[src/rtl/mux_rr_arbiter_if.sv]
// Bundle between the four requesters, the arbiter and the downstream consumer of f.
// The arbiter sits on the slave side; requesters and downstream drive the master side.
interface mux_rr_arbiter_if #(
  parameter int DATA_W = 8
);
  logic [3:0]          req_valid;
  logic [4*DATA_W-1:0] req_data;
  logic [3:0]          req_last;
  logic [3:0]          req_ready;
  logic [1:0]          sel;
  logic [3:0]          gnt;
  logic                f_valid;
  logic [DATA_W-1:0]   f_data;
  logic                f_last;
  logic                f_ready;
  logic                preempt;

  modport master (
    output req_valid, req_data, req_last, f_ready,
    input  req_ready, sel, gnt, f_valid, f_data, f_last, preempt
  );

  modport slave (
    input  req_valid, req_data, req_last, f_ready,
    output req_ready, sel, gnt, f_valid, f_data, f_last, preempt
  );
endinterface

[src/rtl/mux_rr_arbiter.sv]
// Round-robin arbiter for the shared 4:1 mux: grants one requester per packet (capped at
// MAX_BURST beats) and forwards its stream combinationally to f.
module mux_rr_arbiter #(
  parameter int DATA_W    = 8,
  parameter int MAX_BURST = 4
) (
  input  logic            clk,
  input  logic            rst,
  mux_rr_arbiter_if.slave bus
);
  localparam int NUM_LANES = 4;
  localparam int CNT_W     = $clog2(MAX_BURST + 1);
  localparam logic [0:0] ST_IDLE  = 1'b0;
  localparam logic [0:0] ST_GRANT = 1'b1;
  localparam logic [CNT_W-1:0] CNT_CAP = CNT_W'(MAX_BURST - 1);

  logic [0:0]           state_q, state_d;
  logic [1:0]           ptr_q, ptr_d;
  logic [1:0]           sel_q, sel_d;
  logic [NUM_LANES-1:0] gnt_q, gnt_d;
  logic [CNT_W-1:0]     cnt_q, cnt_d;
  logic                 preempt_q, preempt_d;

  logic [NUM_LANES-1:0][DATA_W-1:0] lane_data;
  logic [NUM_LANES-1:0]             lane_rdy;
  logic                             granted, accept, cur_last;
  logic                             win_vld;
  logic [1:0]                       win_idx, idx;

  assign granted  = (state_q == ST_GRANT);
  assign cur_last = bus.req_last[sel_q];
  assign accept   = granted & bus.req_valid[sel_q] & bus.f_ready;

  for (genvar i = 0; i < NUM_LANES; i++) begin : g_lane
    assign lane_data[i] = bus.req_data[i*DATA_W +: DATA_W];
    assign lane_rdy[i]  = granted & (sel_q == 2'(i)) & bus.f_ready;
  end

  // Walk downward so the candidate closest to ptr (smallest offset) is the last writer.
  always_comb begin
    win_vld = 1'b0;
    win_idx = ptr_q;
    idx     = ptr_q;
    for (int k = NUM_LANES - 1; k >= 0; k--) begin
      idx = ptr_q + 2'(k);
      if (bus.req_valid[idx]) begin
        win_vld = 1'b1;
        win_idx = idx;
      end
    end
  end

  always_comb begin
    state_d   = state_q;
    ptr_d     = ptr_q;
    sel_d     = sel_q;
    gnt_d     = gnt_q;
    cnt_d     = cnt_q;
    preempt_d = 1'b0;
    if (state_q == ST_IDLE) begin
      if (win_vld) begin
        state_d = ST_GRANT;
        sel_d   = win_idx;
        gnt_d   = NUM_LANES'(1) << win_idx;
        cnt_d   = '0;
      end
    end else if (accept) begin
      // last wins over the burst cap, so a packet ending exactly at the cap is not a preempt
      if (cur_last || cnt_q == CNT_CAP) begin
        state_d   = ST_IDLE;
        ptr_d     = sel_q + 2'd1;
        gnt_d     = '0;
        cnt_d     = '0;
        preempt_d = ~cur_last;
      end else begin
        cnt_d = cnt_q + CNT_W'(1);
      end
    end
  end

  always_ff @(posedge clk or posedge rst) begin
    if (rst) begin
      state_q   <= ST_IDLE;
      ptr_q     <= '0;
      sel_q     <= '0;
      gnt_q     <= '0;
      cnt_q     <= '0;
      preempt_q <= 1'b0;
    end else begin
      state_q   <= state_d;
      ptr_q     <= ptr_d;
      sel_q     <= sel_d;
      gnt_q     <= gnt_d;
      cnt_q     <= cnt_d;
      preempt_q <= preempt_d;
    end
  end

  assign bus.req_ready = lane_rdy;
  assign bus.sel       = sel_q;
  assign bus.gnt       = gnt_q;
  assign bus.preempt   = preempt_q;
  assign bus.f_valid   = granted & bus.req_valid[sel_q];
  assign bus.f_last    = granted & cur_last;
  assign bus.f_data    = granted ? lane_data[sel_q] : '0;
endmodule
[src/flat_wrapper.sv]
// flat-port wrapper written by rule: the top's interface ports become plain ports
module mux_rr_arbiter_flat 
#(
  parameter int DATA_W    = 8,
  parameter int MAX_BURST = 4
)
  (clk, rst, bus_req_valid, bus_req_data, bus_req_last, bus_f_ready, bus_req_ready, bus_sel, bus_gnt, bus_f_valid, bus_f_data, bus_f_last, bus_preempt);
  mux_rr_arbiter_if #(.DATA_W(DATA_W)) bus_i ();
  input  logic clk;
  input  logic rst;
  input wire logic [$bits(bus_i.req_valid)-1:0] bus_req_valid;
  input wire logic [$bits(bus_i.req_data)-1:0] bus_req_data;
  input wire logic [$bits(bus_i.req_last)-1:0] bus_req_last;
  input wire logic [$bits(bus_i.f_ready)-1:0] bus_f_ready;
  output wire logic [$bits(bus_i.req_ready)-1:0] bus_req_ready;
  output wire logic [$bits(bus_i.sel)-1:0] bus_sel;
  output wire logic [$bits(bus_i.gnt)-1:0] bus_gnt;
  output wire logic [$bits(bus_i.f_valid)-1:0] bus_f_valid;
  output wire logic [$bits(bus_i.f_data)-1:0] bus_f_data;
  output wire logic [$bits(bus_i.f_last)-1:0] bus_f_last;
  output wire logic [$bits(bus_i.preempt)-1:0] bus_preempt;
  assign bus_i.req_valid = bus_req_valid;
  assign bus_i.req_data = bus_req_data;
  assign bus_i.req_last = bus_req_last;
  assign bus_i.f_ready = bus_f_ready;
  assign bus_req_ready = bus_i.req_ready;
  assign bus_sel = bus_i.sel;
  assign bus_gnt = bus_i.gnt;
  assign bus_f_valid = bus_i.f_valid;
  assign bus_f_data = bus_i.f_data;
  assign bus_f_last = bus_i.f_last;
  assign bus_preempt = bus_i.preempt;
  mux_rr_arbiter #(.DATA_W(DATA_W), .MAX_BURST(MAX_BURST)) u_core (.clk(clk), .rst(rst), .bus(bus_i));
endmodule
[config.mk]
export PLATFORM = ihp-sg13g2
export DESIGN_NAME = mux_rr_arbiter_flat
export DESIGN_NICKNAME = d
export VERILOG_FILES = /design/src/rtl/mux_rr_arbiter_if.sv /design/src/rtl/mux_rr_arbiter.sv /design/src/flat_wrapper.sv
export SDC_FILE = /design/constraint.sdc
export NUM_CORES = 1
export LEC_CHECK = 0
export BUFFER_PORTS_ARGS = -buffer_cell sg13g2_buf_2
export CAP_MARGIN = 5
export CELL_PAD_IN_SITES_DETAIL_PLACEMENT = 1
export CELL_PAD_IN_SITES_GLOBAL_PLACEMENT = 1
export CORE_ASPECT_RATIO = 0.75
export CORE_MARGIN = 25
export CORE_UTILIZATION = 25
export CTS_CLUSTER_SIZE = 4
export DETAILED_ROUTE_END_ITERATION = 16
export PLACE_DENSITY = 0.72
export SKIP_CTS_REPAIR_TIMING = 1
export SKIP_LAST_GASP = 1
export SYNTH_ARGS = -nofsm -noshare
export SYNTH_HDL_FRONTEND = slang
export SYNTH_SLANG_ARGS = --single-unit
[constraint.sdc]
create_clock -name clk -period 1.58 [get_ports clk]
set_clock_uncertainty 0.1 [all_clocks]
set_input_delay 0.079 -clock clk [delete_from_list [all_inputs] [get_ports clk]]
set_output_delay 0.079 -clock clk [all_outputs]
set_load 0.01 [all_outputs]
==> qor.yml, run 1 <==
most-common-layout-cells: "buf_2 (63), dfrbpq_1 (13), and2_1 (11), mux4_1 (10), o21ai_1 (10)"
clk_pin_slew_ns: 0.05
wl_metal4_um: 0
cts_tree: "done"
gr-total-overflow: 0
n_fill_cell: 536
grt_max_degree: 9
drv_fanout: 0
pre_cts_slack_ns: 0.242
cts_sinks: 13
clockBufferDepth: 2
root_buffer: "buf_4"
min_period_ns: 1.39
row_count: 19
critPathLaunchType: "flop"
drt-total-wl_um: 5640
cellLeakagePower_nw: 285
finalSetupViolations: 0
stdcell_area_um2: 2410
die_y_um: 124
seq_area_frac_synth: 0.346
ys_ff_latch: 13
outcome: "finished clean"
fin_cells: 174
final_common_cell: "buf_2"
required_ns: 1.40
io_pins: 64
dpl_cell_area_um2: 2360
synthCells: 105
grt_pass1_wl_um: 8250
finalCritPeriodShare: 0.882
power.density_nw_per_um2: 727
syn_area_um2: 1840
fin_util: 0.340
firstDrtPassIters: 4
drt_iter0_drc: 32
critPathArrivalTime_ns: 1.22
ys_warn_count: 1
vias: 945
wl_per_cell_um: 32.4
die_w_um: 149
num_tap_cells: 0
dp_cells: 170
dieArea_um2: 18500
floorplan.initialDensity: 0.260
antennaDiodeCount: 0
viasPerCell: 5.43
worst_pin_slew_ns: 0.355
fin_nets: 218
clock_latency_ns: 0.17
slew_headroom: 0.858
core_um2: 7070
grtUsageTotal: 0.0408
syn_nets: 148
drv_cap: 0
drt-metal2-wl_um: 3830
path_class: "flop to output port"
htree_num_levels: 1
drive_gt1_frac: 0.391
finalWorstSetupSlack_ns: 0.186
rsz0062_at_grt: "false"
worstPathMaxFanout: 8
antenna_left: 0
port_buffers: 63
synth.avg_cell_area_um2: 17.5
route.metal3.wl_um: 1810
hold_path.class: "input pin to async pin"
hold_viol: 0
drc: 0
synth.distinct_cells: 28
slew_violations: 0
fin_tns_setup_ns: 0
dp_hpwl_um: 5070
first_global_vias: 1051
fmax_ghz: 0.717
vdd_drop_max_mv: 4.32
area_delta_synth_final_pct: 30.8
antenna_found_initial: 0
worst_setup_path_end_kind: "output port"
cts_buffers: 3
gp_congestion: 0.480
## final timing paths
kind	startpoint	to	slack, ns	cells past startpoint
setup / recovery	u_core.bus.sel[0]$_DFFE_PP0P_	bus_f_data[4]	0.19	4
hold / removal	rst	u_core.bus.gnt[3]$_DFFE_PP0P_	0.13	2
setup reg to reg	u_core.bus.sel[1]$_DFFE_PP0P_	u_core.ptr_q[1]$_DFFE_PP0P_	0.21	5
hold reg to reg	u_core.cnt_q[2]$_DFFE_PP0P_	u_core.cnt_q[2]$_DFFE_PP0P_	0.19	2
max in group asynchronous	rst	u_core.bus.sel[1]$_DFFE_PP0P_	0.97	3
min in group clk	bus_req_valid[1]	u_core.granted$_DFF_PP0_	0.13	4
## power breakdown
group,internal (mW),switching (mW)
Clock,0.0718,0.0639
Combinational,0.537,0.410
Sequential,0.597,0.0689
Total,1.21,0.542
## sequential cells by signal, indices dropped and copies added, names as in the netlist
name                cells
u_core.bus.gnt          4
u_core.cnt_q            3
u_core.bus.sel          2
u_core.ptr_q            2
u_core.bus.preempt      1
u_core.granted          1
## worst max-delay path, cell delays in order, from the launching register on
cell and delay, ns:
dfrbpq_1 0.27, buf_1 0.30, mux4_1 0.31, and2_1 0.09, buf_2 0.09
## per-stage QoR
step | hold WS (ns) | power [mW]
final | 0.125 | 1.75
after global routing | 0.133 | 1.86
after CTS | 0.126 | 1.77
after detailed placement | 0.177 | 1.64
after global placement | 0.164 | 1.63
after floorplan | 0.146 | 1.37
## Yosys cell counts, drive strengths merged
cell,n,area share
a21oi,1,0.0049
or2,2,0.0099
and2,11,0.054
o21ai,10,0.049
nor2,9,0.036
nand3b,2,0.014
buf,7,0.065
inv,5,0.015
mux4,10,0.21
nand2b,4,0.020
a21o,2,0.014
nor3,4,0.020
nand3,3,0.015
or3,1,0.0069
nor4,1,0.0059
dfrbpq,13,0.35
a22oi,2,0.012
mux2,3,0.030
xnor2,1,0.0079
and3,1,0.0069
nor2b,5,0.027
nand2,7,0.030
nand4,1,0.0059
## kinds of logic (layout without fill, tap and decap cells)
logic type             after synthesis  count (layout)  share of synthesized area
AND/OR/NAND/NOR                     51              51                      0.250
flip-flops                          13              13                      0.346
multiplexers                        13              13                      0.237
buffers and inverters               12              81                     0.0799
AO/OA/AOI/OAI                       15              15                     0.0798
XOR/XNOR                             1               1                    0.00789
## routing by layer
metal | vias up | track usage | share of wire
Metal1 | 531 | - | -
Metal2 | 414 | 0.120 | 0.68
Metal3 | 0 | 0.0505 | 0.32
Metal4 | 0 | 0 | 0
Metal5 | - | 0 | 0
## final cells by class
class | count | area [um2] | area share
clock buffers | 3 | 43.5 | 0.0181
clock inverters | 1 | 5.44 | 0.00226
inverters | 5 | 27.2 | 0.0113
multi-input cells | 80 | 1060 | 0.439
flip-flops and latches | 13 | 637 | 0.265
repair buffers | 72 | 637 | 0.265
(Power assumes the default switching activity.)
==> run 2, diff against run 1 <==
GPL_TIMING_DRIVEN = 0   (was not set)
clock period = 1.3 ns   (was 1.58 ns; I/O delays follow)
==> run 2 against run 1 <==
Net effect: the run now ends with setup timing unresolved; first-iteration DRC count increased by 31%; final cell count is 11% higher; cell area rose by 11%; via count up 6.3%; non-clock buffer count is 19 higher; register-to-register slack got worse by 0.21 ns; power is 36% higher; worst setup slack worse by 0.19 ns; flip-flop and latch count unchanged; critical path depth rose by 3; die area did not move; largest power group unchanged; highest routed layer is now Metal4.
==> qor.yml, run 2 (synthesized netlist as in run 1, its figures left out) <==
worstPathMaxFanout: 7  # was 8
die_y_um: 124  # unchanged
worst_setup_path_end_kind: "flop"  # was output port
drive_gt1_frac: 0.399  # was 0.391
rsz0062_at_grt: "true"  # was false
fin_nets: 237  # was 218
violations: "setup timing"
slew_violations: 0  # unchanged
p_int_mw: 1.66  # was 1.21 mW
gp_congestion: 0.473  # was 0.480
power.density_nw_per_um2: 887  # was 727 nW/um2
cts_tree: "done"  # unchanged
cpMaxStageDelayCell: "mux4_1"  # unchanged
route.metal3.wl_um: 1620  # was 1810 um
hold_path.class: "input pin to flop"  # was input pin to async pin
first_global_vias: 1054  # was 1,051
clockPowerShare: 0.073  # was 0.078
dp_hpwl_um: 5110  # was 5070 um
floorplan.initialDensity: 0.260  # unchanged
fin_total_pwr_mw: 2.37  # was 1.75 mW
slew_headroom: 0.891  # was 0.858
drc: 0  # unchanged
cts_buffers: 3  # unchanged
fin_tns_setup_ns: -0.00186  # was 0 ns
required_ns: 1.26  # was 1.40 ns
finalCritPeriodShare: 1.00
grt_pass1_wl_um: 8290  # was 8250 um
drv_cap: 0  # unchanged
critPathTopFamily: "multiplexers"  # was buffers and inverters
fmax_ghz: 0.768
hold_viol: 0  # unchanged
swShare: 0.301  # was 0.310
outcome: "complete, but fails checks"  # was finished clean
stdcell_area_um2: 2670  # was 2410 um2
antennaDiodeCount: 0  # unchanged
crit_chain: "buf_8, mux4_1, o21ai_1, buf_4, buf_16, nand2_2, mux2_1"  # was buf_1, mux4_1, and2_1, buf_2
htree_num_levels: 1  # unchanged
port_buffers: 63  # unchanged
wl_per_cell_um: 30.8  # was 32.4 um
drt-metal2-wl_um: 4320  # was 3830 um
antenna_left: 0  # unchanged
viasPerCell: 5.21  # was 5.43
area_delta_synth_final_pct: 45.3  # was 30.8%
finalWorstSetupSlack_ns: -0.00182  # was 0.186 ns
grt_max_degree: 9  # unchanged
root_buffer: "buf_4"  # unchanged
clock_latency_ns: 0.17  # about the same
dieArea_um2: 18500  # unchanged
drt_iter0_drc: 42  # was 32
min_period_ns: 1.30
worst_pin_slew_ns: 0.274  # was 0.355 ns
clockBufferDepth: 2  # unchanged
clk_pin_slew_ns: 0.05  # about the same
combinationalPowerShare: 0.587  # was 0.541
io_pins: 64  # unchanged
row_count: 19  # unchanged
drv_fanout: 0  # unchanged
crit_buf_inv: 3  # was 2
largest_reg_flops: 4  # unchanged
n_fill_cell: 522  # was 536
dpl_cell_area_um2: 2450  # was 2360 um2
antenna_found_initial: 0  # unchanged
num_tap_cells: 0  # unchanged
vias: 1005  # was 945
final_common_cell: "buf_2"  # unchanged
vdd_drop_max_mv: 4.14  # was 4.32 mV
path_class: "flop to flop"  # was flop to output port
seq_power_share: 0.340  # was 0.381
core_um2: 7070  # unchanged
most-common-layout-cells: "buf_2 (64), buf_1 (21), and2_1 (11), dfrbpq_1 (11)"  # was buf_2 (63), dfrbpq_1 (13), and2_1 (11), mux4_1 (10), o21ai_1 (10)
gr-total-overflow: 0  # unchanged
cellLeakagePower_nw: 274  # was 285 nW
p_switching_uw: 714  # was 542 uW
grtUsageTotal: 0.0417  # was 0.0408
firstDrtPassIters: 4  # unchanged
die_w_um: 149  # unchanged
critPathArrivalTime_ns: 1.26  # was 1.22 ns
critPathLaunchType: "flop"  # unchanged
finalSetupViolations: 2  # was 0
max_stage_delay_ns: 0.27  # was 0.31 ns
drt-total-wl_um: 5950  # was 5640 um
cts_sinks: 13  # unchanged
wl_metal4_um: 7  # was 0 um
==> run 2: cell type report <==
class / instances / area [um2] / share of cell area
buffer: 7 / 120 / 0.0448
clock buffer: 3 / 43.5 / 0.0163
sequential: 13 / 640 / 0.240
inverter: 5 / 27.2 / 0.0102
multi-input combinational: 80 / 1060 / 0.395
clock inverter: 1 / 5.44 / 0.00204
timing repair buffer: 84 / 780 / 0.292
==> run 2: worst register-to-register path: stages (launching register included) <==
cell and delay, ns:
dfrbpq_2 0.20, buf_8 0.08, mux4_1 0.27, o21ai_1 0.14
buf_4 0.14, buf_16 0.08, nand2_2 0.05, mux2_1 0.13
==> run 2: worst paths after layout <==
path / endpoint / depth (start not counted) / slack, ns / start
setup / recovery: u_core.bus.gnt[1]$_DFFE_PP0P_ / 7 / -0.002 / u_core.bus.sel[1]$_DFFE_PP0P_
hold / removal: u_core.granted$_DFF_PP0_ / 4 / 0.11 / bus_req_valid[1]
setup reg to reg: u_core.bus.gnt[1]$_DFFE_PP0P_ / 7 / -0.002 / u_core.bus.sel[1]$_DFFE_PP0P_
hold reg to reg: u_core.cnt_q[2]$_DFFE_PP0P_ / 2 / 0.18 / u_core.cnt_q[2]$_DFFE_PP0P_
max in group asynchronous: u_core.bus.preempt$_DFF_PP0_ / 4 / 0.61 / rst
min in group asynchronous: u_core.cnt_q[2]$_DFFE_PP0P_ / 3 / 0.18 / rst
==> run 2: power groups by stage <==
stage	sequential [mW]	clock (mW)	combinational (mW)
after detailed placement	0.809	0	1.29
after global routing	0.816	0.193	1.51
after floorplan	0.808	0	0.855
after CTS	0.801	0.181	1.29
final	0.805	0.173	1.39
after global placement	0.806	0	1.24
==> run 2: through the flow <==
step / hold WS (ns) / std cells / setup slack [ns] / utilization
after floorplan: 0.119 / 105 / 0.0580 / -
after global placement: 0.168 / 168 / -0.0137 / 0.341
after detailed placement: 0.169 / 174 / -0.195 / 0.347
after CTS: 0.106 / 178 / -0.221 / 0.354
after global routing: 0.119 / 193 / -0.0962 / 0.378
final: 0.113 / 193 / -0.00182 / 0.378
==> run 2: routing by layer <==
metal	vias to the layer above	part of all wire	track usage
Metal1	567	-	-
Metal2	436	0.73	0.129
Metal3	2	0.27	0.0468
Metal4	0	0.0012	0
Metal5	-	0	0
==> run 3, diff against run 2 <==
PLACE_DENSITY = 0.67   (was 0.72)
==> run 3 against run 2 <==
Net effect: the flow still finishes with violations (setup timing); final cell count decreased by 1.0%; sequential power is essentially flat; first-iteration DRC count unchanged; wire length shrank 1.7%; count of clock-buffer cells in the layout did not move; register-to-register slack lost 0.03 ns; non-clock buffer count shrank 2.
==> qor.yml, run 3 (synthesized netlist as in run 1, its figures left out) <==
die_w_um: 149  # unchanged
metal2_usage: 0.0987  # was 0.129
finalCritPeriodShare: 1.02  # was 1.00
gp_congestion: 0.600  # was 0.473
dpl_cell_area_um2: 2450  # unchanged
grt.metal4_usage: 0  # unchanged
die_y_um: 124  # unchanged
wl_per_cell_um: 30.6  # was 30.8 um
clk_pin_slew_ns: 0.05  # about the same
cts_sinks: 13  # unchanged
cellLeakagePower_nw: 272  # was 274 nW
grt_max_degree: 9  # unchanged
largest_reg_flops: 4  # unchanged
min_period_ns: 1.33  # was 1.30 ns
port_buffers: 63  # unchanged
worst_pin_slew_ns: 0.250  # was 0.274 ns
fin_hold_ws_ns: 0.107  # was 0.113 ns
most-common-layout-cells: "buf_2 (64), buf_1 (19), and2_1 (11), dfrbpq_1 (11)"  # was buf_2 (64), buf_1 (21), and2_1 (11), dfrbpq_1 (11)
grt-busiest-layer: "Metal2"  # unchanged
antennaDiodeCount: 0  # unchanged
drt-total-wl_um: 5840  # was 5950 um
finalSetupViolations: 2  # unchanged
grtUsageTotal: 0.0415  # was 0.0417
clockBufferDepth: 2  # unchanged
dp_hpwl_um: 4970  # was 5110 um
power.density_nw_per_um2: 886  # was 887 nW/um2
drc: 0  # unchanged
drive_gt1_frac: 0.408  # was 0.399
vdd_drop_max_mv: 4.09  # was 4.14 mV
htree_num_levels: 1  # unchanged
whs_path_depth: 4  # unchanged
r2r_cells: 7  # unchanged
antenna_left: 0  # unchanged
cts_buffers: 3  # unchanged
hold_viol: 0  # unchanged
gr-total-overflow: 0  # unchanged
core_um2: 7070  # unchanged
final_common_cell: "buf_2"  # unchanged
area_delta_synth_final_pct: 44.7  # was 45.3%
critPathArrivalTime_ns: 1.29  # was 1.26 ns
drv_fanout: 0  # unchanged
root_buffer: "buf_4"  # unchanged
num_tap_cells: 0  # unchanged
finalWorstSetupSlack_ns: -0.0269  # was -0.00182 ns
dieArea_um2: 18500  # unchanged
hold_path.class: "input pin to flop"  # unchanged
outcome: "complete, but fails checks"  # unchanged
io_pins: 64  # unchanged
antenna_found_initial: 0  # unchanged
critPathLaunchType: "flop"  # unchanged
worstPathMaxFanout: 8  # was 7
viasPerCell: 5.23  # was 5.21
clock_latency_ns: 0.17  # about the same
fin_nets: 235  # was 237
first_global_vias: 1147  # was 1,054
firstDrtPassIters: 4  # unchanged
vias: 998  # was 1,005
required_ns: 1.26  # about the same
fmax_ghz: 0.754  # was 0.768 GHz
drv_cap: 0  # unchanged
rsz0062_at_grt: "true"  # unchanged
grt_pass1_wl_um: 8380  # was 8290 um
drt_iter0_drc: 42  # unchanged
slew_violations: 0  # unchanged
metal3_usage: 0.0699  # was 0.0468
row_count: 19  # unchanged
stdcell_area_um2: 2660  # was 2670 um2
worst_setup_path_end_kind: "flop"  # unchanged
path_class: "flop to flop"  # unchanged
floorplan.initialDensity: 0.260  # unchanged
cts_tree: "done"  # unchanged
violations: "setup timing"  # unchanged
slew_headroom: 0.900  # was 0.891
## run 3: cell count changes in the layout (fill, tap and decap cells not counted), sizes merged
cell / before / now
buf: 94 / 92
## run 3: where the power goes
| part | switching [mW] | internal (mW) |
|---|---|---|
| clock | 0.0883 | 0.0876 |
| combinational | 0.540 | 0.836 |
| sequential | 0.0746 | 0.730 |
## run 3: layout make-up
class | instances | area (um2)
fill | 526 | 4410
multi-input combinational | 80 | 1060
timing repair buffer | 82 | 766
sequential | 13 | 640
buffer | 7 | 120
clock buffer | 3 | 43.5
inverter | 5 | 27.2
clock inverter | 1 | 5.44
## run 3: worst paths after layout
check	start	endpoint	slack (ns)
worst min-delay path	bus_req_valid[1]	u_core.granted$_DFF_PP0_	0.11
max in group asynchronous	rst	u_core.bus.preempt$_DFF_PP0_	0.80
min in group asynchronous	rst	u_core.granted$_DFF_PP0_	0.20
worst max-delay path	u_core.bus.sel[1]$_DFFE_PP0P_	u_core.bus.gnt[1]$_DFFE_PP0P_	-0.03
worst max register to register	u_core.bus.sel[1]$_DFFE_PP0P_	u_core.bus.gnt[1]$_DFFE_PP0P_	-0.03
worst min register to register	u_core.cnt_q[2]$_DFFE_PP0P_	u_core.cnt_q[2]$_DFFE_PP0P_	0.20
## run 3: metrics by stage
step           instances  TNS [ns]  power, mW  setup slack, ns  utilization
2_1_floorplan        105         0       1.66           0.0580            -
3_3_place_gp         168   -0.0497       2.04          -0.0297        0.341
3_5_place_dp         174    -0.763       2.08           -0.186        0.347
4_1_cts              178     -1.82       2.25           -0.228        0.354
5_1_grt              191    -0.198       2.51          -0.0677        0.377
6_report             191   -0.0442       2.36          -0.0269        0.377
## run 3: metal layers
layer	vias to the layer above	wire (um)
Metal5	-	0
Metal2	427	3330
Metal4	0	10
Metal3	2	2500
Metal1	569	-
## run 3: worst max-delay path, cell delays in order, from the launching register on
cell and delay, ns:
dfrbpq_2 0.20, buf_8 0.08, mux4_1 0.27, o21ai_1 0.15
buf_4 0.15, buf_16 0.08, nand2_2 0.05, mux2_1 0.13
